**src/rtl/eth_log_axis_arbiter.sv**
```systemverilog
// -----------------------------------------------------------------------------
// eth_log_axis_arbiter
// Packet-granular round-robin arbiter that merges C_NUM_INPUTS AXI-Stream log
// sources onto one shared log stream. A grant is taken in IDLE and held until
// the granted source's tlast beat is accepted, so packets never interleave.
//
// Ports:
//   clk, rst_n            clock, synchronous active-low reset
//   s_axis_log_tdata      packed slave data, stream i at [i*W +: W]
//   s_axis_log_tlast      per-stream last beat
//   s_axis_log_tvalid     per-stream valid
//   s_axis_log_tready     per-stream ready (only the granted stream, while BUSY)
//   m_axis_log_tdata      muxed data (zero outside BUSY)
//   m_axis_log_tid        index of the current/last granted stream
//   m_axis_log_tlast      muxed last (zero outside BUSY)
//   m_axis_log_tvalid     muxed valid (zero outside BUSY)
//   m_axis_log_tready     sink ready
//   packet_count          per-stream forwarded-packet counters, 32 bits each
//
// Optional feature: define ETH_LOG_AXIS_ARBITER_STATS_EN to build the
// per-stream packet counters; otherwise packet_count is tied to zero.
// -----------------------------------------------------------------------------
module eth_log_axis_arbiter #(
   parameter int unsigned C_NUM_INPUTS     = 4,
   parameter int unsigned C_AXIS_LOG_WIDTH = 64,
   parameter int unsigned C_SEL_WIDTH      = $clog2(C_NUM_INPUTS)
) (
   input  logic                                     clk,
   input  logic                                     rst_n,
   input  logic [C_NUM_INPUTS*C_AXIS_LOG_WIDTH-1:0] s_axis_log_tdata,
   input  logic [C_NUM_INPUTS-1:0]                  s_axis_log_tlast,
   input  logic [C_NUM_INPUTS-1:0]                  s_axis_log_tvalid,
   output logic [C_NUM_INPUTS-1:0]                  s_axis_log_tready,
   output logic [C_AXIS_LOG_WIDTH-1:0]              m_axis_log_tdata,
   output logic [C_SEL_WIDTH-1:0]                   m_axis_log_tid,
   output logic                                     m_axis_log_tlast,
   output logic                                     m_axis_log_tvalid,
   input  logic                                     m_axis_log_tready,
   output logic [C_NUM_INPUTS*32-1:0]               packet_count
);

   localparam int unsigned CNT_WIDTH = 32;

   typedef enum logic {
      IDLE = 1'b0,
      BUSY = 1'b1
   } state_t;

   state_t                  state;
   logic [C_SEL_WIDTH-1:0]  grant;
   logic [C_SEL_WIDTH-1:0]  rr_ptr;

   logic                    req_any_c;
   logic [C_SEL_WIDTH-1:0]  next_grant_c;
   int                      srch_idx_c;
   logic                    last_xfer_c;

   // Rotating-priority search: first requester at rr_ptr, rr_ptr+1, ... mod N.
   // Walk from the farthest slot down so the nearest requester wins.
   always_comb begin
      req_any_c    = 1'b0;
      next_grant_c = '0;
      srch_idx_c   = 0;
      for (int k = int'(C_NUM_INPUTS) - 1; k >= 0; k--) begin
         srch_idx_c = int'(rr_ptr) + k;
         if (srch_idx_c >= int'(C_NUM_INPUTS)) begin
            srch_idx_c = srch_idx_c - int'(C_NUM_INPUTS);
         end
         if (s_axis_log_tvalid[C_SEL_WIDTH'(srch_idx_c)]) begin
            req_any_c    = 1'b1;
            next_grant_c = C_SEL_WIDTH'(srch_idx_c);
         end
      end
   end

   // Data path mux: only the granted stream is visible, and only while BUSY.
   always_comb begin
      m_axis_log_tdata  = '0;
      m_axis_log_tlast  = 1'b0;
      m_axis_log_tvalid = 1'b0;
      s_axis_log_tready = '0;
      m_axis_log_tid    = grant;
      if (state == BUSY) begin
         for (int i = 0; i < int'(C_NUM_INPUTS); i++) begin
            if (grant == C_SEL_WIDTH'(i)) begin
               m_axis_log_tdata     = s_axis_log_tdata[i*C_AXIS_LOG_WIDTH +: C_AXIS_LOG_WIDTH];
               m_axis_log_tlast     = s_axis_log_tlast[i];
               m_axis_log_tvalid    = s_axis_log_tvalid[i];
               s_axis_log_tready[i] = m_axis_log_tready;
            end
         end
      end
   end

   // Accepted tlast beat of the granted packet ends the grant.
   assign last_xfer_c = (state == BUSY) && m_axis_log_tvalid && m_axis_log_tready &&
                        m_axis_log_tlast;

   // Arbitration FSM. Grant only moves in IDLE, which keeps the mux stable
   // through sink backpressure and source stalls.
   always_ff @(posedge clk) begin
      if (!rst_n) begin
         state  <= IDLE;
         grant  <= '0;
         rr_ptr <= '0;
      end else begin
         case (state)
            IDLE: begin
               if (req_any_c) begin
                  grant <= next_grant_c;
                  state <= BUSY;
               end
            end
            BUSY: begin
               if (last_xfer_c) begin
                  state <= IDLE;
                  // Explicit wrap so non-power-of-two input counts stay in range.
                  if (grant == C_SEL_WIDTH'(C_NUM_INPUTS - 1)) begin
                     rr_ptr <= '0;
                  end else begin
                     rr_ptr <= grant + C_SEL_WIDTH'(1);
                  end
               end
            end
            default: begin
               state <= IDLE;
            end
         endcase
      end
   end

`ifdef ETH_LOG_AXIS_ARBITER_STATS_EN
   logic [C_NUM_INPUTS-1:0][CNT_WIDTH-1:0] pkt_cnt;

   // Per-stream forwarded-packet counters; free-running wrap at 2^32.
   always_ff @(posedge clk) begin
      if (!rst_n) begin
         pkt_cnt <= '0;
      end else if (last_xfer_c) begin
         for (int i = 0; i < int'(C_NUM_INPUTS); i++) begin
            if (grant == C_SEL_WIDTH'(i)) begin
               pkt_cnt[i] <= pkt_cnt[i] + CNT_WIDTH'(1);
            end
         end
      end
   end

   assign packet_count = pkt_cnt;
`else
   assign packet_count = '0;
`endif

endmodule

```
**config.mk**
```make
export PLATFORM = asap7
export DESIGN_NAME = eth_log_axis_arbiter
export DESIGN_NICKNAME = d
export VERILOG_FILES = /design/src/rtl/eth_log_axis_arbiter.sv
export SDC_FILE = /design/constraint.sdc
export NUM_CORES = 1
export LEC_CHECK = 0
export BUFFER_PORTS_ARGS = -buffer_cell BUFx3_ASAP7_75t_R
export CAP_MARGIN = 25
export CORE_AREA = 1 1 14.9 15.1
export CORNER = TC
export CTS_BUF_LIST = BUFx2_ASAP7_75t_R
export DETAILED_ROUTE_END_ITERATION = 12
export DIE_AREA = 0 0 15.9 16.1
export GPL_ROUTABILITY_DRIVEN = 1
export GPL_TIMING_DRIVEN = 0
export PLACE_DENSITY = 0.81
export SLEW_MARGIN = 0
export SYNTH_ARGS = -nofsm -noshare
export SYNTH_HDL_FRONTEND = slang
export SYNTH_SLANG_ARGS = --single-unit
```
**constraint.sdc**
```tcl
# times in ps, capacitances in fF
create_clock -name clk -period 265 [get_ports clk]
set_input_delay 13.25 -clock clk [delete_from_list [all_inputs] [get_ports clk]]
set_output_delay 13.25 -clock clk [all_outputs]
set_load 1 [all_outputs]
```
Yosys cells after proc, flatten, opt, wreduce, memory -nomap -nowiden
Index checks and enable logic that the tools add are counted.
W data, S select, Z words.
{"block": "op_classes", "n_reduce_logical": 6, "order_cmp": 8, "add_sub_neg": 8, "bitwise_logic": 1, "n_mux": 48, "n_eq_ne": 3}
{"op": "$mux W64", "count": 5}
{"op": "$mux W1", "count": 28}
{"op": "$mux W2", "count": 9}
{"op": "$lt A2 B4 Y1 const B", "count": 4}
{"op": "$ge A3 B3 Y1 const B", "count": 3}
{"op": "$bmux W1 S2", "count": 4}
{"op": "$sub A2 B1 Y2 const B", "count": 4}
{"op": "$add A2 B2 Y3 const B", "count": 2}
{"op": "$eq A2 B2 Y1 const B", "count": 2}
{"op": "$mux W4", "count": 1}
{"op": "$reduce_and A2 Y1", "count": 2}
{"op": "$add A2 B1 Y3 const B", "count": 1}
{"op": "$ge A2 B3 Y1 const B", "count": 1}
{"op": "$logic_and A1 B1 Y1", "count": 3}
{"op": "$add A2 B1 Y2 const B", "count": 1}
{"op": "$eq A2 B1 Y1 const B", "count": 1}
{"op": "$logic_not A2 Y1", "count": 1}
{"op": "$pmux W1 S2", "count": 1}
{"op": "$not A1 Y1", "count": 1}
{"block": "totals", "ff_bits": 5, "output_inout_bits": 200, "wordCells": 77, "inputBits": 267}

Depth between registers and ports, before layout
{"block": "logic_depth", "ltp_word": 12, "ltp_mapped": 7, "mapped_depth_nobuf": 5}

Worst setup path before layout
OpenSTA, ideal clock, no wires.
{"block": "synth_timing", "path_type": "register -> register", "startpoint": "register grant[1], in the netlist m_axis_log_tid[1]", "endpoint": "register rr_ptr[1]", "t_required_ps": 244.8, "setup_slack_ps": 6.6, "period_less_slack_ps": 258.4, "path_stages_with_launch": 6, "n_path_buf": 0, "setup_ps": 20.2, "t_arrival_ps": 238.2, "cell_sequence": "DFFHQNx1 INVx1 OA211x2 OR5x1 NAND2x1 OA211x2"}
{"block": "synth_between", "elab_chain_cells": 10, "word_cells_on_any_way": 20, "cone_classes": "1 x add/sub; 3 x eq/ne; 11 x mux; 5 x reduce/logical"}
{"element": "from (decl)", "line_no": "50", "source": "logic [C_SEL_WIDTH-1:0] grant;"}
{"element": "from (signal assigned)", "line_no": "110", "source": "grant <= next_grant_c;"}
{"element": "$logic_not A2 Y1", "line_no": "85", "source": "if (grant == C_SEL_WIDTH'(i)) begin"}
{"element": "$mux W1 (4 in a row)", "line_no": "85"}
{"element": "$mux W1", "line_no": "83", "source": "if (state == BUSY) begin"}
{"element": "$logic_and A1 B1 Y1 (3 in a row)", "line_no": "96", "source": "assign last_xfer_c = (state == BUSY) && m_axis_log_tvalid && m_axis_log_tready &&"}
{"element": "$reduce_and A2 Y1 (no source line)"}
{"element": "to (signal assigned)", "line_no": "121", "source": "rr_ptr <= grant + C_SEL_WIDTH'(1);"}
{"element": "to (decl)", "line_no": "51", "source": "logic [C_SEL_WIDTH-1:0] rr_ptr;"}
Several ways; a longest one is shown, not always the timed one.
A chain may end at the register's enable or synchronous reset.

Worst setup path in the final report
{"block": "layout_timing", "startpoint": "register grant[0], in the netlist m_axis_log_tid[0]", "endpoint": "output m_axis_log_tdata[54]"}
{"block": "layout_between", "elab_chain_cells": 6, "word_cells_on_any_way": 9, "cone_classes": "3 x eq/ne; 5 x mux; 1 x reduce/logical"}
{"element": "$logic_not A2 Y1", "line_no": "85"}
{"element": "$mux W64 (3 in a row)", "line_no": "85"}
{"element": "$mux W64 *", "line_no": "85"}
{"element": "$mux W64 *", "line_no": "83"}
{"element": "to (decl)", "line_no": "34", "source": "output logic [C_AXIS_LOG_WIDTH-1:0] m_axis_log_tdata,"}
Mark *: on every way between the ends. The rest lies on a longest branch, timed or not.

==> impl_metrics.ini <==
[clock_tree]
cts-root-buf = BUFx2
numCtsBuffers = 3
htreeDepth = 1
clock_sinks = 5
clk_latency_ps = 36
cts_max_path_buffers = 2
path_clk_slew_ps = 12
cts_tree = done

[synth]
syn_area_sq_um = 55.7
synth_seq_cells = 5
synthCells = 633
ys_warn_count = 1
ys_seq_area_share_pct = 2.62
synth.avg_cell_area_sq_um = 0.0879
synth_cell_type_count = 22

[layout]
multi_input_area_sq_um = 41.4
antenna_cells = 0
drive_gt1_share_pct = 72.8
register_area_sq_um = 1.47
final_nets = 1384
final_cell_mix = 349 x BUFx3, 155 x BUFx2, 130 x AO21x1
areaGrowthSynthToFinish_pct = 80.2
mostFrequentLayoutCell = BUFx3
fillers = 1052
final_cell_area_sq_um = 100

[global_route]
grt_overflow = 0
grt_pass1_vias = 6907
track_usage_pct = 11.4
grt_max_degree = 11
grt_pass1_wl_mm = 3.69

[min_path]
holdPathStages = 2
hp-class = input pin to register

[pwr]
p_per_area_nw_per_um2 = 8900
pwr-share-comb_pct = 93.7
peakVddDrop_uv = 1800
p_sw_mw = 0.321
intPower_mw = 0.572
p_clk_share_pct = 2.7
sw_frac_of_total_pct = 36.0
p_leak_nw = 111
p_seq_share_pct = 3.6

[timing]
post-route-period-util_pct = 110
slew_headroom_pct = 84.1
fin_setup_tns_ps = -1515
fin_ws_ps = -26.9
finalHoldViolCount = 0
skew_ps = 1.90
min_period_ps = 292
fmax_ghz = 3.43
worst_pin_slew_ps = 51.0
setup_violations = 68
rsz0062_at_grt = yes
drv_slew = 0

[setup_path]
reg2regPathDepth = 7
start_kind = register
crit_type = register to output port
rrSetupSlack_ps = -12
cp_max_fo = 7
crit_path_end_kind = output port
arrival_ps = 279
worstPathRequired_ps = 252

[place]
post-dp-hpwl_mm = 2.21
place_area_sq_um = 93.8
gp_congestion = 0.567
io_buffers = 338

[die]
num_rows = 51
die_y_um = 16.1
dieArea_sq_um = 256
start_util_pct = 29.2
die_w_um = 15.9
core_area_sq_um = 190
io_pins = 467

[drt]
avgViaCountPerCell = 5.89
wire_per_inst_um = 2.15
ant_nets = 0
drt_iter0_drc = 106
drtPass1Iterations = 4
via_count = 7172
drc_errors = 0
finalWirelength_mm = 2.62

[run_status]
failed_checks = setup timing
outcome = finished with violations

[run]
maxCapViolations = 0
-- power groups by stage --
stage	clock, mW	sequential, mW	combinational, mW
floorplan	0	0.0320	0.481
global placement	0	0.0333	0.732
detailed placement	0	0.0332	0.734
CTS	0.0245	0.0322	0.822
global route	0.0258	0.0323	0.871
finish	0.0244	0.0321	0.836
-- logic make-up after synthesis --
group / Yosys count / share of synthesized area [%]
compound gates: 209 / 36.9
simple gates: 222 / 35.0
xor+xnor: 1 / 0.288
flops: 5 / 2.62
buf+inv: 195 / 25.1
other cells: 1 / 0.0786
-- worst max-delay path, cell delays in order, from the launching register on --
cell      delay, ps
DFFHQNx1         52
BUFx6f           26
BUFx12f          23
BUFx12f          20
AND2x4           18
AO21x1           23
OR2x2            24
OA211x2          35
BUFx3            19
-- synthesized netlist by cell type, drive strengths merged --
cell type	number	share of area (%)
OR4	1	0.18
OR2	66	10
AO32	2	0.42
XOR2	1	0.29
INV	15	1.2
OA211	72	15
BUF	180	24
NOR2	3	0.47
AND3	6	0.94
DFFHQN	5	2.6
AO221	1	0.26
OR5	1	0.21
AND2	130	20
OR3	6	0.94
OA21	3	0.55
TIELO	1	0.079
AND4	1	0.18
NAND2	8	1.3
AO21	131	21
-- layer usage --
layer	GRT usage, %	routed length, um	up-vias
M7	0	0	-
M6	0	0	0
M5	5.92	263	2
M4	6.07	460	260
M3	21.9	1110	739
M2	22.3	789	3325
M1	-	-	2846
-- registers in the layout, indices dropped and copies added, names as in the netlist --
signal / count
rr_ptr: 2
m_axis_log_tid: 2
state: 1
-- per-stage QoR --
step	hold WS [ps]	instances	setup slack, ps	total power [mW]	utilization [%]
floorplan	24.6	760	6.63	0.513	-
global placement	45.1	1200	-37.6	0.765	49.3
detailed placement	45.3	1200	-36.3	0.767	49.3
CTS	6.12	1214	-28.3	0.879	52.1
global route	5.58	1218	-37.0	0.929	52.7
finish	6.73	1218	-26.9	0.893	52.7
-- what timing repair did --
action                                  4_1_cts  5_1_grt
hold buffers                                  0        0
endpoints found under the setup margin       73       72
gates cloned                                  4        2
gates resized for setup                     106       13
hold endpoints to repair                      0        0
setup buffers                                 6        2
pin swaps                                    24       25
-- area by class of cell --
cell class / instances / share of cell area [%]
inverters: 15 / 0.698
tie cells: 128 / 5.58
repair buffers: 352 / 31.6
clock buffers: 4 / 0.291
flip-flops and latches: 5 / 1.47
plain buffers: 180 / 16.1
well taps: 102 / 2.97
multi-input cells: 432 / 41.3
-- worst paths after layout --
path,startpoint,to
hold / removal,rst_n,state$_SDFF_PN0_
hold reg to reg,rr_ptr[1]$_SDFFE_PN0P_,rr_ptr[1]$_SDFFE_PN0P_
setup / recovery,m_axis_log_tid[0]$_SDFFE_PN0P_,m_axis_log_tdata[54]
setup reg to reg,m_axis_log_tid[0]$_SDFFE_PN0P_,rr_ptr[1]$_SDFFE_PN0P_
(Power assumes the default switching activity.)
